--- src/rtl/karlsen_ladder_mc_pkg.sv ---
// Shared types and helpers for the time-multiplexed Karlsen ladder filter.
package karlsen_pkg;

  // Per-channel output tap selection
  typedef enum logic [1:0] {
    MODE_LP  = 2'd0,
    MODE_LP2 = 2'd1,
    MODE_HP  = 2'd2,
    MODE_BYP = 2'd3
  } mode_t;

  // Sweep sequencer states; FB..POLE repeat once per channel
  typedef enum logic [2:0] {
    IDLE  = 3'd0,
    FB    = 3'd1,
    CLIPA = 3'd2,
    CLIPB = 3'd3,
    POLE  = 3'd4,
    DONE  = 3'd5
  } fsm_t;

  // Default magnitude of the resonant feedback clip
  localparam int CLIP_LVL_DEF = 32000;

  // Clamp a wide signed value into the range of a w-bit signed word
  function automatic logic signed [63:0] sat_w(input logic signed [63:0] v, input int w);
    logic signed [63:0] hi;
    logic signed [63:0] lo;
    hi = (64'sd1 <<< (w - 1)) - 64'sd1;
    lo = -(64'sd1 <<< (w - 1));
    if (v > hi) begin
      return hi;
    end else if (v < lo) begin
      return lo;
    end
    return v;
  endfunction

endpackage

--- src/rtl/karlsen_ladder_mc_mix.sv ---
// Shared interpolating multiplier: y = a + (((b - a) * s) >>> W).
module karlsen_mix #(
  parameter int W = 16
) (
  input  logic signed [2*W-1:0] a_i,
  input  logic signed [2*W-1:0] b_i,
  input  logic signed [2*W-1:0] s_i,
  output logic signed [2*W-1:0] y_o
);

  logic signed [2*W:0]   diff;
  logic signed [4*W+1:0] prod;

  // Full-width difference and product so the arithmetic shift never sees a wrapped value
  always_comb begin
    diff = $signed({b_i[2*W-1], b_i}) - $signed({a_i[2*W-1], a_i});
    prod = (4*W+2)'(diff) * (4*W+2)'(s_i);
    y_o  = a_i + (2*W)'(prod >>> W);
  end

endmodule

--- src/rtl/karlsen_ladder_mc.sv ---
// N-channel Karlsen ladder low-pass filter sharing one mix multiplier across all channels and poles.
module karlsen_ladder_mc
  import karlsen_pkg::*;
#(
  parameter int W        = 16,
  parameter int N_CH     = 4,
  parameter int POLES    = 4,
  parameter int CLIP_LVL = CLIP_LVL_DEF
) (
  input  logic                clk,
  input  logic                rst_n,
  input  logic                sample_clk,
  input  logic [N_CH*W-1:0]   sample_in,
  input  logic [N_CH*W-1:0]   g,
  input  logic [N_CH*W-1:0]   resonance,
  input  logic [N_CH*2-1:0]   mode,
  output logic [N_CH*W-1:0]   sample_out,
  output logic                out_valid,
  output logic                busy,
  output logic                overrun
);

  localparam int DW      = 2 * W;
  localparam int CH_W    = (N_CH > 1) ? $clog2(N_CH) : 1;
  localparam int PL_W    = (POLES > 1) ? $clog2(POLES) : 1;
  localparam int LP2_IDX = (POLES > 2) ? 1 : 0;
  localparam logic signed [DW-1:0] CLIP_P    = DW'(CLIP_LVL);
  localparam logic signed [DW-1:0] CLIP_N    = -CLIP_P;
  localparam logic [CH_W-1:0]      LAST_CH   = CH_W'(N_CH - 1);
  localparam logic [PL_W-1:0]      LAST_POLE = PL_W'(POLES - 1);

  fsm_t state_q, state_d;

  logic armed_q, prev_q, toggle;
  logic [CH_W-1:0] ch_q;
  logic [PL_W-1:0] pole_q, pole_nx;
  logic last_pole, last_ch, mid_sweep;

  logic do_start, do_restart, do_fb_ops, do_clipa, do_clipb, do_pole, do_commit, do_done;

  logic signed [W-1:0] x_sh_q   [N_CH];
  logic [W-1:0]        g_sh_q   [N_CH];
  logic [W-1:0]        res_sh_q [N_CH];
  mode_t               mode_sh_q[N_CH];

  logic signed [DW-1:0] op_a_q, op_b_q, op_s_q, mix_y;
  logic signed [DW-1:0] fb_q, fb_clamped;
  logic signed [DW-1:0] stage_q   [POLES];
  logic signed [DW-1:0] pole_st_q [N_CH][POLES];

  logic signed [DW-1:0] x_ex, g_ex, res_ex, a_last, a_first, a_next, tap_sel;
  logic signed [W-1:0]  tap_sat;

  logic signed [W-1:0] out_sh_q     [N_CH];
  logic signed [W-1:0] sample_out_q [N_CH];
  logic out_valid_q, busy_q, overrun_q;

  karlsen_mix #(.W(W)) u_mix (
    .a_i (op_a_q),
    .b_i (op_b_q),
    .s_i (op_s_q),
    .y_o (mix_y)
  );

  assign toggle    = armed_q && (sample_clk != prev_q);
  assign last_pole = (pole_q == LAST_POLE);
  assign last_ch   = (ch_q == LAST_CH);
  assign pole_nx   = pole_q + 1'b1;
  assign mid_sweep = (state_q == FB) || (state_q == CLIPA) || (state_q == CLIPB) || (state_q == POLE);

  // Track the strobe level; the first cycle after reset only arms, and DONE holds the level so a late toggle survives
  always_ff @(posedge clk or negedge rst_n) begin
    if (!rst_n) begin
      armed_q <= 1'b0;
      prev_q  <= 1'b0;
    end else begin
      armed_q <= 1'b1;
      if (!armed_q || state_q != DONE) begin
        prev_q <= sample_clk;
      end
    end
  end

  // Sequencer state register
  always_ff @(posedge clk or negedge rst_n) begin
    if (!rst_n) begin
      state_q <= IDLE;
    end else begin
      state_q <= state_d;
    end
  end

  // Sequencer next state; a toggle mid-sweep restarts at the first channel
  always_comb begin
    state_d = state_q;
    case (state_q)
      IDLE:    if (toggle) state_d = FB;
      FB:      state_d = CLIPA;
      CLIPA:   state_d = CLIPB;
      CLIPB:   state_d = POLE;
      POLE:    if (last_pole) state_d = last_ch ? DONE : FB;
      DONE:    state_d = IDLE;
      default: state_d = IDLE;
    endcase
    if (toggle && mid_sweep) begin
      state_d = FB;
    end
  end

  // Sequencer action strobes; a restart suppresses every datapath action of the aborted step
  always_comb begin
    do_start   = 1'b0;
    do_restart = 1'b0;
    do_fb_ops  = 1'b0;
    do_clipa   = 1'b0;
    do_clipb   = 1'b0;
    do_pole    = 1'b0;
    do_commit  = 1'b0;
    do_done    = 1'b0;
    case (state_q)
      IDLE:    do_start  = toggle;
      FB:      do_fb_ops = 1'b1;
      CLIPA:   do_clipa  = 1'b1;
      CLIPB:   do_clipb  = 1'b1;
      POLE: begin
        do_pole   = 1'b1;
        do_commit = last_pole;
      end
      DONE:    do_done   = 1'b1;
      default: do_done   = 1'b0;
    endcase
    if (toggle && mid_sweep) begin
      do_start   = 1'b1;
      do_restart = 1'b1;
      do_fb_ops  = 1'b0;
      do_clipa   = 1'b0;
      do_clipb   = 1'b0;
      do_pole    = 1'b0;
      do_commit  = 1'b0;
    end
  end

  // Operand selection, feedback clamp and output tap for the channel currently being swept
  always_comb begin
    x_ex    = DW'(x_sh_q[ch_q]);
    g_ex    = $signed({{W{1'b0}}, g_sh_q[ch_q]});
    res_ex  = $signed({{W{1'b0}}, res_sh_q[ch_q]} << 2);
    a_last  = pole_st_q[ch_q][POLES-1];
    a_first = pole_st_q[ch_q][0];
    a_next  = last_pole ? '0 : pole_st_q[ch_q][pole_nx];
    if (fb_q > CLIP_P) begin
      fb_clamped = CLIP_P;
    end else if (fb_q < CLIP_N) begin
      fb_clamped = CLIP_N;
    end else begin
      fb_clamped = fb_q;
    end
    case (mode_sh_q[ch_q])
      MODE_LP:  tap_sel = mix_y;
      MODE_LP2: tap_sel = (POLES > 2) ? stage_q[LP2_IDX] : mix_y;
      MODE_HP:  tap_sel = fb_q - mix_y;
      MODE_BYP: tap_sel = x_ex;
      default:  tap_sel = mix_y;
    endcase
    tap_sat = W'(sat_w(64'(tap_sel), W));
  end

  // Snapshot all channel inputs at the start of every sweep, clamping negative coefficients to zero
  always_ff @(posedge clk or negedge rst_n) begin
    if (!rst_n) begin
      for (int k = 0; k < N_CH; k++) begin
        x_sh_q[k]    <= '0;
        g_sh_q[k]    <= '0;
        res_sh_q[k]  <= '0;
        mode_sh_q[k] <= MODE_LP;
      end
    end else if (do_start) begin
      for (int k = 0; k < N_CH; k++) begin
        x_sh_q[k]    <= sample_in[k*W +: W];
        g_sh_q[k]    <= g[k*W+W-1] ? '0 : g[k*W +: W];
        res_sh_q[k]  <= resonance[k*W+W-1] ? '0 : resonance[k*W +: W];
        mode_sh_q[k] <= mode_t'(mode[k*2 +: 2]);
      end
    end
  end

  // Channel/pole counters plus the busy and sticky overrun flags
  always_ff @(posedge clk or negedge rst_n) begin
    if (!rst_n) begin
      ch_q      <= '0;
      pole_q    <= '0;
      busy_q    <= 1'b0;
      overrun_q <= 1'b0;
    end else if (do_start) begin
      ch_q   <= '0;
      pole_q <= '0;
      busy_q <= 1'b1;
      if (do_restart) begin
        overrun_q <= 1'b1;
      end
    end else begin
      if (do_pole) begin
        if (last_pole) begin
          pole_q <= '0;
          if (!last_ch) begin
            ch_q <= ch_q + 1'b1;
          end
        end else begin
          pole_q <= pole_nx;
        end
      end
      if (do_done) begin
        busy_q <= 1'b0;
      end
    end
  end

  // Mix operands, feedback register and per-pole staging for the channel in flight
  always_ff @(posedge clk or negedge rst_n) begin
    if (!rst_n) begin
      op_a_q <= '0;
      op_b_q <= '0;
      op_s_q <= '0;
      fb_q   <= '0;
      for (int p = 0; p < POLES; p++) begin
        stage_q[p] <= '0;
      end
    end else begin
      if (do_fb_ops) begin
        op_a_q <= x_ex;
        op_b_q <= a_last;
        op_s_q <= res_ex;
      end
      if (do_clipa) begin
        fb_q <= (x_ex <<< 1) - mix_y;
      end
      if (do_clipb) begin
        fb_q   <= fb_clamped;
        op_a_q <= a_first;
        op_b_q <= fb_clamped;
        op_s_q <= g_ex;
      end
      if (do_pole) begin
        stage_q[pole_q] <= mix_y;
        op_a_q          <= a_next;
        op_b_q          <= mix_y;
        op_s_q          <= g_ex;
      end
    end
  end

  // Commit the staged ladder into the channel's pole state only once the whole channel finished
  always_ff @(posedge clk or negedge rst_n) begin
    if (!rst_n) begin
      for (int k = 0; k < N_CH; k++) begin
        for (int p = 0; p < POLES; p++) begin
          pole_st_q[k][p] <= '0;
        end
      end
    end else if (do_commit) begin
      for (int p = 0; p < POLES - 1; p++) begin
        pole_st_q[ch_q][p] <= stage_q[p];
      end
      pole_st_q[ch_q][POLES-1] <= mix_y;
    end
  end

  // Per-channel result shadow, published to the outputs together when the sweep completes
  always_ff @(posedge clk or negedge rst_n) begin
    if (!rst_n) begin
      for (int k = 0; k < N_CH; k++) begin
        out_sh_q[k]     <= '0;
        sample_out_q[k] <= '0;
      end
      out_valid_q <= 1'b0;
    end else begin
      out_valid_q <= do_done;
      if (do_commit) begin
        out_sh_q[ch_q] <= tap_sat;
      end
      if (do_done) begin
        for (int k = 0; k < N_CH; k++) begin
          sample_out_q[k] <= out_sh_q[k];
        end
      end
    end
  end

  for (genvar k = 0; k < N_CH; k++) begin : g_out
    assign sample_out[k*W +: W] = sample_out_q[k];
  end

  assign out_valid = out_valid_q;
  assign busy      = busy_q;
  assign overrun   = overrun_q;

endmodule

--- config.mk ---
export PLATFORM = ihp-sg13g2
export DESIGN_NAME = karlsen_ladder_mc
export DESIGN_NICKNAME = d
export VERILOG_FILES = /design/src/rtl/karlsen_ladder_mc_pkg.sv /design/src/rtl/karlsen_ladder_mc_mix.sv /design/src/rtl/karlsen_ladder_mc.sv
export SDC_FILE = /design/constraint.sdc
export NUM_CORES = 2
export LEC_CHECK = 0
export BUFFER_PORTS_ARGS = -buffer_cell sg13g2_buf_2
export CAP_MARGIN = 20
export CORE_MARGIN = 20
export CORE_UTILIZATION = 55
export CTS_BUF_LIST = sg13g2_buf_8
export CTS_CLUSTER_DIAMETER = 40
export CTS_CLUSTER_SIZE = 5
export DETAILED_ROUTE_END_ITERATION = 7
export HOLD_SLACK_MARGIN = 0.03
export PLACE_DENSITY = 0.77
export RECOVER_POWER = 100
export SLEW_MARGIN = 20
export SYNTH_ARGS = -nofsm -noshare
export SYNTH_HDL_FRONTEND = slang
export SYNTH_HIERARCHICAL = 1
export SYNTH_SLANG_ARGS = --single-unit
--- constraint.sdc ---
create_clock -name clk -period 25.3 [get_ports clk]
set_clock_uncertainty 0.2 [all_clocks]
set_input_delay 0 -clock clk [delete_from_list [all_inputs] [get_ports clk]]
set_output_delay 0 -clock clk [all_outputs]
set_load 0.02 [all_outputs]
==> metrics <==
area share of the largest cell type after synthesis=29.0%; number of synthesized register bits=1053; worst hold-check path type=reg2reg; Detailed Place HPWL=347 mm; number of clock sinks=1053; fill count=16.2k; violations in the final reports=max-fanout violations; die boundary width=608 um; Metal3 GRT Util=22.6%; total CTS buffers=270; area of the core=0.320 mm^2; initial standard-cell utilization of the core=55.6%; largest net degree at the start of global routing=35; post-detailed-route wirelength per cell=35.4 um; share of post-route cells with drive strength above 1=4.06%; final setup margin=10650 ps; first-pass GRT wire length=692 mm; flop-to-flop setup slack=10650 ps; arrival time of the worst setup path=14800 ps; site row count=149; launch point of the worst reg-to-reg path=op_a_q[2]$_DFFE_PN0P_; setup bufs post-CTS=0; accumulated negative setup slack=0 ps; worst stage delay on the critical path=480 ps; number of DRC violations after detailed-routing iteration 0=9421; DRC=0; outcome=complete, but fails checks; fmax=68.3 MHz; latest clock arrival within the worst-skew pair=500 ps; vias in the first global route=90.5k; Port Buffers=269; hold_sp=pole_st_q[403]$_DFFE_PN0P_; Crit. Startpoint=op_a_q[2]$_DFFE_PN0P_; crit-path most repeated cell=o21ai_1; maximum number of buffers from clock root to sink=4; worst slack, placed=11620 ps; number of vias per cell after detailed routing=7.31; kind of start point of the critical path=register; RSZ-0062 raised after global routing=false; number of top-level pins=270; Net count, final=13.6k; kind of critical path=reg2reg; Finished Layout Cells=13.5k; Mapped Cells=12.9k; Syn-to-layout area delta=6.95%; Metal4 layer usage reported by global route=4.21%; total die area=0.370 mm^2; Global Route Usage Sum=15.8%; unique cell type count in the Yosys netlist=47; Worst path slowest cell=xor2_1; most used cells in the layout excluding fill and tap cells=nand2_1 (1881), xnor2_1 (1401), o21ai_1 (1229), dfrbpq_1 (1053), buf_1 (1023); remaining number of nets flagged by the antenna check after routing=0; post-detailed-routing wire length=476 mm; leftover overflow at the end of global routing=0; number of antenna violations at the first check in global routing=2; Ys Warns=4; Synth Flop Type=dfrbpq_1; cell taking the most area after synthesis=dfrbpq_1; relative slew slack=56.3%; CTS tree=built; endpoint type of the worst setup path=register; GR peak layer=Metal2; Finish-stage setup viols=0; final worst-path cycle share=57.9%; area of all placed cells without fillers=0.190 mm^2; Worst-Margin Slew=1100 ps; final weighted congestion in routability-driven placement=0.635; most common library cell in the layout ignoring fill and taps=nand2_1; Max Fanout on Critical Path=8; overall die height=608 um; Hold Violations, Final=0; H-tree depth=5; cell area after technology mapping=0.178 mm^2; cell types with the largest area share after synthesis=dfrbpq_1 (29%), xnor2_1 (11%), mux2_1 (8.4%), nand2_1 (7.7%), o21ai_1 (6.3%); count of max-cap constraint violations=0; Slew Viols, Final=0; sequential fraction of the synthesis area=29.0%; Root Buffer=buf_8; mean instance size in the synthesized netlist=13.8 um^2; number of max-fanout violations in the final report=1; total number of vias=98.3k; required time of the critical path=25450 ps; number of iterations in the first detailed-routing pass=5; Metal2 demand-to-capacity share in global routing=38.0%; tap cells=0; clock transition at the register clock pins on the worst setup and hold paths after CTS=30 ps; Placed Instances=12.6k; cell area after placement=0.174 mm^2; Min Clock Period, post-route=14650 ps
worst paths after layout:
kind,endpoint,cells after the start
max reg2reg,out_sh_q[2]$_DFFE_PN0P_,69
max,out_sh_q[2]$_DFFE_PN0P_,69
max in group asynchronous,g_sh_q[41]$_DFFE_PN0P_,15
min reg2reg,pole_st_q[403]$_DFFE_PN0P_,2
min,pole_st_q[403]$_DFFE_PN0P_,2
min in group asynchronous,x_sh_q[39]$_DFFE_PN0P_,4
metal layers:
| metal | wire (um) | up-vias |
|---|---|---|
| Metal1 | - | 44800 |
| Metal2 | 216000 | 45900 |
| Metal3 | 188000 | 7362 |
| Metal4 | 69200 | 307 |
| Metal5 | 3100 | - |
flip-flops by register name, indices dropped and copies added (netlist names), 17 cells and up:
| name | flops |
|---|---|
| op_s_q | 17 |
| pole_st_q | 512 |
| stage_q | 96 |
| op_a_q | 32 |
| out_sh_q | 64 |
| res_sh_q | 60 |
| g_sh_q | 60 |
| x_sh_q | 64 |
| op_b_q | 32 |
| sample_out | 64 |
| fb_q | 32 |
what timing repair did:
| action | CTS | global route |
|---|---|---|
| resized for setup | 0 | 0 |
| endpoints found under the hold margin | 223 | 3 |
| hold buffers | 561 | 1 |
cells by family (layout without fill, tap and decap cells):
kind of cell | after synthesis | in the layout | share of synthesized area, %
muxes | 1003 | 1003 | 12.2
AOI/OAI and AO/OA | 2510 | 2510 | 14.0
DFF | 1053 | 1053 | 29.0
buffers and inverters | 1834 | 2414 | 8.24
xor gates and xnor gates | 1865 | 1865 | 15.2
and+or+nand+nor | 4588 | 4588 | 21.3
other | 2 | 18 | 0.00817
per-stage QoR:
stage	utilization [%]	hold WS, ps
floorplan	-	-103
global placement	54.5	-15.1
detailed placement	54.5	-19.2
CTS	59.5	32.5
global route	59.4	38.5
finish	59.4	84.3
worst max-delay path, delay by kind of cell, from the launching register on:
kind | cells | cell delay (ps)
xor gates and xnor gates | 5 | 1560
and+or+nand+nor | 18 | 3840
DFF | 1 | 180
buffers and inverters | 6 | 1190
AOI/OAI and AO/OA | 38 | 7230
muxes | 2 | 330
cell usage after synthesis (12+ instances only):
| cell | n |
|---|---|
| or2_1 | 204 |
| a22oi_1 | 223 |
| nand3b_1 | 23 |
| buf_4 | 104 |
| nor3_2 | 12 |
| nand3_1 | 238 |
| nor3_1 | 148 |
| buf_8 | 39 |
| or4_1 | 17 |
| nand4_1 | 84 |
| a21o_1 | 228 |
| buf_1 | 1187 |
| nor2_1 | 882 |
| and2_1 | 303 |
| xor2_1 | 464 |
| xnor2_1 | 1401 |
| or3_1 | 26 |
| a21oi_2 | 17 |
| mux2_1 | 826 |
| dfrbpq_1 | 1053 |
| inv_1 | 316 |
| o21ai_1 | 1229 |
| nor4_1 | 75 |
| nand2_1 | 1881 |
| nor2b_1 | 198 |
| and3_1 | 50 |
| and4_1 | 28 |
| buf_2 | 176 |
| a21oi_1 | 665 |
| mux4_1 | 176 |
| nand2b_1 | 392 |
| a221oi_1 | 147 |
area by class of cell:
cell class,instances,area [um^2],area share (%)
multi-input combinational,9966,111000,58.6
clock inverter,27,165,0.0869
inverter,323,1770,0.931
clock buffer,278,6560,3.45
sequential,1053,51600,27.1
timing repair buffer,1786,18400,9.69
antenna,1,5.44,0.00286
tie,17,123,0.0649
Power is left out: the tool's default activity adds up to more than one toggle a clock period on the data nets, which glitch-free logic cannot reach.
